**config.mk**
```make
export PLATFORM = ihp-sg13g2
export DESIGN_NAME = eq_filter_ctrl
export DESIGN_NICKNAME = d
export VERILOG_FILES = /design/src/rtl/eq_pkg.sv /design/src/rtl/eq_valid_pipe.sv /design/src/rtl/eq_filter_ctrl.sv
export SDC_FILE = /design/constraint.sdc
export NUM_CORES = 1
export LEC_CHECK = 0
export ABC_AREA = 1
export BUFFER_PORTS_ARGS = -buffer_cell sg13g2_buf_2
export CAP_MARGIN = 20
export CORE_UTILIZATION = 50
export CTS_CLUSTER_DIAMETER = 60
export DETAILED_ROUTE_END_ITERATION = 6
export GPL_ROUTABILITY_DRIVEN = 1
export PLACE_DENSITY = 0.79
export SYNTH_ARGS = -nofsm -noshare
export SYNTH_HDL_FRONTEND = slang
export SYNTH_SLANG_ARGS = --single-unit
```
**constraint.sdc**
```tcl
create_clock -name clk -period 1.3 [get_ports clk]
set_clock_uncertainty 0.2 [all_clocks]
set_input_delay 0.065 -clock clk [delete_from_list [all_inputs] [get_ports clk]]
set_output_delay 0.065 -clock clk [all_outputs]
set_load 0.02 [all_outputs]
```
**src/rtl/eq_pkg.sv**
```systemverilog
// Shared types and default sizing for the equaliser filter controller.
package eq_pkg;

  localparam int W_DEF       = 16;
  localparam int NTAPS_DEF   = 16;
  localparam int FLT_LAT_DEF = 1;

  typedef enum logic [1:0] {
    IDLE  = 2'd0,
    LOAD  = 2'd1,
    RUN   = 2'd2,
    FLUSH = 2'd3
  } state_t;

endpackage

```
**src/rtl/eq_valid_pipe.sv**
```systemverilog
// Valid delay line with a registered data capture on its last stage:
// out_valid is in_valid delayed DEPTH cycles, out_data is in_data taken DEPTH-1 cycles after the strobe.
module eq_valid_pipe
  import eq_pkg::*;
#(
  parameter int DEPTH = FLT_LAT_DEF + 1,
  parameter int W     = W_DEF
) (
  input  logic         clk,
  input  logic         rst,
  input  logic         in_valid,
  input  logic [W-1:0] in_data,
  output logic         out_valid,
  output logic [W-1:0] out_data
);

  logic [DEPTH-2:0] tap_sr;
  logic             tap;

  // tap marks the cycle in which in_data carries the result for the strobe
  assign tap = tap_sr[DEPTH-2];

  always_ff @(posedge clk) begin
    if (rst) begin
      tap_sr    <= '0;
      out_valid <= 1'b0;
      out_data  <= '0;
    end else begin
      for (int i = DEPTH - 2; i > 0; i--) begin
        tap_sr[i] <= tap_sr[i-1];
      end
      tap_sr[0] <= in_valid;
      out_valid <= tap;
      if (tap) begin
        out_data <= in_data;
      end
    end
  end

endmodule

```
**src/rtl/eq_filter_ctrl.sv**
```systemverilog
// Equaliser filter controller: coefficient load sequencing, sample streaming
// into an external filter and flush of its delay line when streaming stops.
//  state | meaning
//  IDLE  | waiting for cfg_start (has priority) or run_en
//  LOAD  | accepting NTAPS coefficient words, one tap write per transfer
//  RUN   | forwarding accepted samples to the filter
//  FLUSH | NTAPS-1 zero strobes push the last samples through the taps
module eq_filter_ctrl
  import eq_pkg::*;
#(
  parameter int  NTAPS   = NTAPS_DEF,
  parameter int  FLT_LAT = FLT_LAT_DEF,
  parameter int  W       = W_DEF,
  localparam int AW      = $clog2(NTAPS)
) (
  input  logic          clk,
  input  logic          rst,
  input  logic          cfg_start,
  input  logic          cfg_valid,
  input  logic [W-1:0]  cfg_coef,
  output logic          cfg_ready,
  output logic          coef_we,
  output logic [AW-1:0] coef_addr,
  output logic [W-1:0]  coef_wdata,
  input  logic          run_en,
  input  logic          s_valid,
  input  logic [W-1:0]  s_data,
  output logic          s_ready,
  output logic          flt_en,
  output logic [W-1:0]  flt_xn,
  input  logic [W-1:0]  flt_yn,
  output logic          m_valid,
  output logic [W-1:0]  m_data,
  output logic          busy
);

  localparam logic [AW-1:0] TAP_LAST = AW'(NTAPS - 1);
  localparam logic [AW-1:0] FLUSH_TC = AW'(NTAPS - 2);

  state_t        state, state_nxt;
  logic [AW-1:0] tap_cnt, tap_cnt_nxt;
  logic [AW-1:0] flush_cnt, flush_cnt_nxt;
  logic          coef_we_nxt;
  logic [AW-1:0] coef_addr_nxt;
  logic [W-1:0]  coef_wdata_nxt;
  logic          flt_en_nxt;
  logic [W-1:0]  flt_xn_nxt;

  // Ready/busy are gated by rst so they drop in the very cycle reset is seen
  assign cfg_ready = (state == LOAD) && !rst;
  assign s_ready   = (state == RUN) && !rst;
  assign busy      = (state != IDLE) && !rst;

  always_ff @(posedge clk) begin
    if (rst) begin
      state      <= IDLE;
      tap_cnt    <= '0;
      flush_cnt  <= '0;
      coef_we    <= 1'b0;
      coef_addr  <= '0;
      coef_wdata <= '0;
      flt_en     <= 1'b0;
      flt_xn     <= '0;
    end else begin
      state      <= state_nxt;
      tap_cnt    <= tap_cnt_nxt;
      flush_cnt  <= flush_cnt_nxt;
      coef_we    <= coef_we_nxt;
      coef_addr  <= coef_addr_nxt;
      coef_wdata <= coef_wdata_nxt;
      flt_en     <= flt_en_nxt;
      flt_xn     <= flt_xn_nxt;
    end
  end

  always_comb begin
    state_nxt      = state;
    tap_cnt_nxt    = tap_cnt;
    flush_cnt_nxt  = flush_cnt;
    coef_we_nxt    = 1'b0;
    coef_addr_nxt  = coef_addr;
    coef_wdata_nxt = coef_wdata;
    flt_en_nxt     = 1'b0;
    flt_xn_nxt     = flt_xn;
    case (state)
      IDLE: begin
        if (cfg_start) begin
          state_nxt = LOAD;
        end else if (run_en) begin
          state_nxt = RUN;
        end
      end
      LOAD: begin
        if (cfg_valid) begin
          coef_we_nxt    = 1'b1;
          coef_addr_nxt  = tap_cnt;
          coef_wdata_nxt = cfg_coef;
          if (tap_cnt == TAP_LAST) begin
            tap_cnt_nxt = '0;
            state_nxt   = IDLE;
          end else begin
            tap_cnt_nxt = tap_cnt + AW'(1);
          end
        end
      end
      RUN: begin
        if (s_valid) begin
          flt_en_nxt = 1'b1;
          flt_xn_nxt = s_data;
        end
        if (!run_en) begin
          state_nxt     = FLUSH;
          flush_cnt_nxt = FLUSH_TC;
        end
      end
      FLUSH: begin
        flt_en_nxt = 1'b1;
        flt_xn_nxt = '0;
        if (flush_cnt == '0) begin
          state_nxt = IDLE;
        end else begin
          flush_cnt_nxt = flush_cnt - AW'(1);
        end
      end
      default: state_nxt = IDLE;
    endcase
  end

  eq_valid_pipe #(
    .DEPTH (FLT_LAT + 1),
    .W     (W)
  ) u_valid_pipe (
    .clk       (clk),
    .rst       (rst),
    .in_valid  (flt_en),
    .in_data   (flt_yn),
    .out_valid (m_valid),
    .out_data  (m_data)
  );

endmodule

```
==> impl_results.md, run 1 <==
* Status: complete, but fails checks
* Failing checks: max-fanout violations
* Slew Viols, Final at 0
* NumNets Final at 615
* Yosys warns at 1
* Reg2Reg Setup Slack at 0.09 ns
* Worst r2r dst: tap_cnt[2]
* DRT iter0 DRCs at 236
* FMAX at 811 MHz
* Max-fanout violation count at 1
* Die ar. at 18800 sq um
* TritonCTS clock tree: built
* Die height at 137 um
* GP Congestion at 0.545
* Antenna violations before repair at 0
* Post-DP HPWL at 8340 um
* Worst setup margin at 0.0672 ns
* Final Hold Fails at 0
* Starting Density at 52.2%
* Worst Setup SP: rst
* CP endpoint: u_valid_pipe.out_data[1]
* Most frequent cells in the layout: buf_2 (117), dfrbpq_1 (66), tiehi (66), inv_1 (57), dlygate4sd3_1 (54)
* Crit path DAT at 1.24 ns
* FF-to-FF path depth at 8
* Initial DRT Pass Iterations at 4
* Fraction of layout cells with a size suffix above 1 at 26.2%
* Gr ovfl total at 0
* Antenna Nets Post-Route at 0
* Critical path type: input pin to register
* Site Rows at 26
* DP Worst Slack at 0.0889 ns
* Well Taps at 0
* Via density at 4.93
* Sequential area share after synthesis at 62.2%
* Root buffer cell: buf_4
* Mapped Area at 5200 sq um
* Num Clock Sinks at 66
* Die Span X at 137 um
* Largest net degree at the start of global routing at 17
* Routed WL at 12500 um
* Post-cts resize count at 0
* Main synth FF type: dfrbpq_1
* Period utilization at 94.8%
* Cell Pwr Density at 740 nW/um^2
* Largest fanout on the critical path at 7
* DR WL/cell at 21.8 um
* PortBufs at 111
* Hold Slack at 0.0693 ns
* Clock Tree Buf Depth at 2
* Syn_area_per_cell at 17.3 sq um
* Worst-Skew Late Latency at 0.32 ns
* Area Growth Syn to Fin at 55.5%
* Fin cells at 573
* CTS Buf Count at 17
* Max-cap violations at 0
* Core area at 9950 sq um
* Post-Place Cells at 485
* DRC at 0
* IR drop worst, VDD at 6310 uV
* Ant diodes at 0
* CP endpoint kind: register
* First-pass GRT wire length at 19400 um
* Leakage power at 186 nW
* Clock-pin slew on the worst setup and hold paths at 0.03 ns
* Worst r2r src: state[0]
* Htree depth at 4
* Mapped Cells at 301
* Most common cell after layout, fill and taps aside: buf_2
* Min Clock Period, post-route at 1.23 ns
* I/O pin count at 112
* Vias in the first global route at 2858
* CP Launch Type: input pin
* RSZ-0062 raised after global routing: false
* Via Count at 2823
* Worst endpoint required time at 1.31 ns
* Measured slew at the worst slew-check pin at 0.184 ns
* Hold Path Cell Cnt at 1
* Library cells used by synthesis at 22
* Setup_tns at 0 ns
* Relative slew margins at 92.7%
* Classification of the worst-slack hold path: register to register
* Finish-stage setup viols at 0
* Flops & latches, synth at 66
* GRT Total Usage at 9.18%
worst min path at each step:
stage	from	to	slack, ns
2_1_floorplan	flt_yn[9]	u_valid_pipe.out_data[9]	-0.04
3_3_place_gp	flt_yn[2]	u_valid_pipe.out_data[2]	0.03
3_5_place_dp	flt_yn[2]	u_valid_pipe.out_data[2]	0.04
4_1_cts	flt_en	u_valid_pipe.tap	0.07
5_1_grt	flt_yn[12]	u_valid_pipe.out_data[12]	0.07
6_report	flt_en	u_valid_pipe.tap	0.07
synthesized netlist by cell type (3+ instances only):
cell	number	area, sq um
o21ai_1	41	372
inv_2	3	21.8
nor2b_1	6	54.4
nor2_2	5	54.4
inv_1	43	234
buf_1	10	72.6
a21oi_1	41	372
nand2_1	14	102
nand2_2	4	43.5
dfrbpq_1	66	3230
nand3_1	6	54.4
a22oi_1	16	174
nor3_1	4	36.3
nor2_1	28	203
buf_2	5	45.4
buf_4	3	43.5
logic make-up after synthesis:
kind of cell / share of synthesized area (%)
AO/OA/AOI/OAI: 18.2
buffers and inverters: 8.69
flip-flops: 62.2
other: 0.140
AND/OR/NAND/NOR: 10.8
state kept, by name, indices dropped and copies added (netlist names):
name	cells
coef_wdata	16
flt_xn	16
u_valid_pipe.out_data	16
coef_addr	4
flush_cnt	4
tap_cnt	4
state	2
coef_we	1
flt_en	1
u_valid_pipe.out_valid	1
u_valid_pipe.tap	1
critical path, cell delays in order:
cell,delay (ns)
dlygate4sd3_1,0.38
buf_2,0.13
inv_1,0.14
o21ai_1,0.08
a21oi_1,0.07
dlygate4sd3_1,0.37
cell type report:
| type | instances | area (sq um) |
|---|---|---|
| Fill cell | 387 | 1870 |
| Multi-Input combinational cell | 168 | 1510 |
| Clock buffer | 17 | 392 |
| Sequential cell | 66 | 3230 |
| Tie cell | 66 | 479 |
| Inverter | 47 | 267 |
| Timing Repair Buffer | 195 | 2130 |
| Clock inverter | 14 | 76.2 |
power by group:
| group | internal [mW] | switching [mW] | total [mW] |
|---|---|---|---|
| sequential | 3.17 | 0.128 | 3.30 |
| clock | 0.957 | 0.587 | 1.54 |
| combinational | 0.494 | 0.645 | 1.14 |
| total | 4.62 | 1.36 | 5.98 |
what timing repair did:
item / CTS / global route
hold buffers: 54 / 0
setup endpoints to repair: 0 / 4
endpoints found under the hold margin: 66 / 0
setup buffers: 0 / 3
stage by stage:
| step | power (mW) | utilization [%] | cell area, sq um |
|---|---|---|---|
| after global routing | 6.25 | 81.2 | 8080 |
| after detailed placement | 4.33 | 67.4 | 6710 |
| final | 5.98 | 81.2 | 8080 |
| after CTS | 5.97 | 81.0 | 8060 |
| after global placement | 4.29 | 67.4 | 6710 |
| after floorplan | 3.94 | - | 5670 |
layer usage:
metal   GRT usage [%]  vias up  wire length [um]
Metal1              -     1503                 -
Metal2           25.9     1256              7390
Metal5              0        -                 0
Metal3           12.4       64              4700
Metal4          0.245        0               410
No activity file was read; power rests on OpenSTA's default activity.
==> run 2: changes to the inputs <==
- BUFFER_PORTS_ARGS: -buffer_cell sg13g2_buf_2 -> -buffer_cell sg13g2_buf_4
==> run 2 against run 1 <==
Compared with the run above:
- sequential share of layout area down 2.6 points
- largest power group unchanged
- largest cell class unchanged
- fmax up 0.40%
- die area unchanged
- count of clock-buffer cells in the layout unchanged
- sequential power about the same
- flip-flop and latch count unchanged
- combinational power up 14%
- critical endpoint is now flush_cnt[1]
- global-route usage up 0.58 points
- utilization up 5.7 points
- the flow still finishes with violations (max-fanout violations)
- routed wire length up 4.5%
- via count up 2.4%
==> impl_results.md, run 2 (same netlist as run 1, synthesis figures left out) <==
* Crit path DAT at 1.23 ns (about the same)
* Most common cell after layout, fill and taps aside: buf_4
* Worst r2r src: state[1]
* PortBufs at 111 (unchanged)
* Leakage power at 171 nW (-7.9%)
* Routed wl Metal4 at 437 um (+6.6%)
* Postcts setup bufs at 0 (unchanged)
* CP endpoint kind: register
* Metal3 Wirelength at 5200 um (+11%)
* CTS Buf Count at 17 (unchanged)
* Clock Tree Buf Depth at 2 (unchanged)
* Via density at 5.07 (+2.9%)
* WL Metal2 at 7430 um (+0.51%)
* DR WL/cell at 22.9 um (+5.1%)
* Initial DRT Pass Iterations at 4 (unchanged)
* DRC at 0 (unchanged)
* Post-DP HPWL at 8480 um (+1.7%)
* CP max stage cell: dfrbpq_2
* DRT iter0 DRCs at 237 (+0.42%)
* Die height at 137 um (unchanged)
* Starting Density at 52.2% (unchanged)
* Crit path buf inv count at 3 (-1)
* Crit path depth at 8 (+2)
* Critical path type: register to register
* Period utilization at 94.5% (-0.38 points)
* Classification of the worst-slack hold path: input pin to register
* Seq. cell area at 3240 sq um (+0.11%)
* Gr ovfl total at 0 (unchanged)
* Htree depth at 4 (unchanged)
* Hold Slack at 0.0764 ns (+0.00713 ns)
* DR top layer: Metal4
* CP most frequent cell: inv_2
* Biggest regs: coef_wdata: 16 flops, flt_xn: 16 flops, u_valid_pipe.out_data: 16 flops
* Reg2Reg Setup Slack at 0.07 ns (-0.02 ns)
* Worst r2r dst: flush_cnt[1]
* Worst Setup SP: state[1]
* GP Congestion at 0.545 (about the same)
* Clock-pin slew on the worst setup and hold paths at 0.03 ns (about the same)
* Max-fanout violation count at 1 (unchanged)
* Multi-input gate area at 1510 sq um (unchanged)
* GRT Total Usage at 9.76% (+0.58 points)
* First-pass GRT wire length at 20500 um (+5.9%)
* Min Clock Period, post-route at 1.23 ns (-0.00494 ns)
* I/O pin count at 112 (unchanged)
* Die ar. at 18800 sq um (unchanged)
* Core area at 9950 sq um (unchanged)
* Status: complete, but fails checks
* Fraction of layout cells with a size suffix above 1 at 26.1% (-0.038 points)
* Routed WL at 13100 um (+4.5%)
* Worst-Skew Late Latency at 0.34 ns (+0.02 ns)
* TritonCTS clock tree: built
* CP Launch Type: register
* Worst endpoint required time at 1.31 ns (about the same)
* FMAX at 814 MHz (+0.40%)
* Vias in the first global route at 3002 (+5.0%)
* NumNets Final at 612 (-0.49%)
* Antenna Nets Post-Route at 0 (unchanged)
* FF-to-FF path depth at 8 (unchanged)
* Cell Pwr Density at 714 nW/um^2 (-3.6%)
* Well Taps at 0 (unchanged)
* Antenna violations before repair at 0 (unchanged)
* Relative slew margins at 92.2% (-0.44 points)
* Max-cap violations at 0 (unchanged)
* Root buffer cell: buf_4
* Highest cell delay on the worst timing path at 0.24 ns (-0.14 ns)
* Largest net degree at the start of global routing at 17 (unchanged)
* Crit-path leading delay family: simple AND/OR/NAND/NOR gates
* Failing checks: max-fanout violations
* Die Span X at 137 um (unchanged)
* Final Hold Fails at 0 (unchanged)
* Ant diodes at 0 (unchanged)
* Slew Viols, Final at 0 (unchanged)
* Most frequent cells in the layout: buf_4 (113), tiehi (66), dfrbpq_1 (64), inv_1 (56), dlygate4sd3_1 (53)
* Site Rows at 26 (unchanged)
* CP endpoint: flush_cnt[1]
* Via Count at 2891 (+2.4%)
* Largest fanout on the critical path at 7 (unchanged)
* Crit-path cells: inv_4, nor2_2, inv_2, nor2_1, inv_2, nand2_1, o21ai_1, a21oi_1
* Total power at 6.17 mW (+3.2%)
* IR drop worst, VDD at 19700 uV (+210%)
* Measured slew at the worst slew-check pin at 0.195 ns (+0.0109 ns)
* Finish-stage setup viols at 0 (unchanged)
* Area Growth Syn to Fin at 66.4%
* Fillers at 315 (-19%)
* Num Clock Sinks at 66 (unchanged)
## run 2: power breakdown
part           total [mW]  switching (mW)  internal, mW
Sequential           3.32           0.140          3.18
Combinational        1.30           0.680         0.622
Clock                1.55           0.594         0.959
Total                6.17            1.41          4.76
## run 2: layer usage
metal,up-vias,track usage (%)
Metal1,1504,-
Metal2,1318,26.7
Metal3,69,13.8
Metal4,0,0.196
Metal5,-,0
## run 2: layout make-up
class                      count  area share (%)
clock inverter                14           0.881
timing repair buffer         192            31.1
sequential                    66            37.4
inverter                      47            3.10
multi-input combinational    168            17.4
tie                           66            5.54
clock buffer                  17            4.53
## run 2: per-stage QoR
| step | setup slack [ns] | setup TNS [ns] | utilization (%) | cell area (sq um) | std cells |
|---|---|---|---|---|---|
| 6_report | 0.0721 | 0 | 86.9 | 8650 | 570 |
| 2_1_floorplan | 0.266 | 0 | - | 5670 | 366 |
| 3_5_place_dp | 0.115 | 0 | 73.4 | 7310 | 486 |
| 3_3_place_gp | 0.157 | 0 | 73.4 | 7310 | 486 |
| 4_1_cts | 0.0637 | 0 | 86.8 | 8640 | 570 |
| 5_1_grt | -0.00619 | -0.00619 | 86.9 | 8650 | 570 |
## run 2: worst min path at each step
stage | end | cells after the start | start | slack (ns)
floorplan | u_valid_pipe.out_data[9] | 2 | flt_yn[9] | -0.04
global placement | u_valid_pipe.out_data[2] | 3 | flt_yn[2] | 0.03
detailed placement | u_valid_pipe.out_data[4] | 3 | flt_yn[4] | 0.04
CTS | u_valid_pipe.out_data[5] | 4 | flt_yn[5] | 0.07
global route | u_valid_pipe.out_data[4] | 4 | flt_yn[4] | 0.06
finish | u_valid_pipe.out_data[3] | 4 | flt_yn[3] | 0.08
## run 2: tightest hold or removal path, cell delays in order
cell and delay, ns:
dlygate4sd3_1 0.36, buf_4 0.08, inv_1 0.03, a21oi_1 0.05
## run 2: timing repair
item | 4_1_cts | 5_1_grt
hold buffers | 53 | 0
gates resized for setup | 0 | 4
setup endpoints to repair | 0 | 12
hold endpoints to repair | 63 | 0
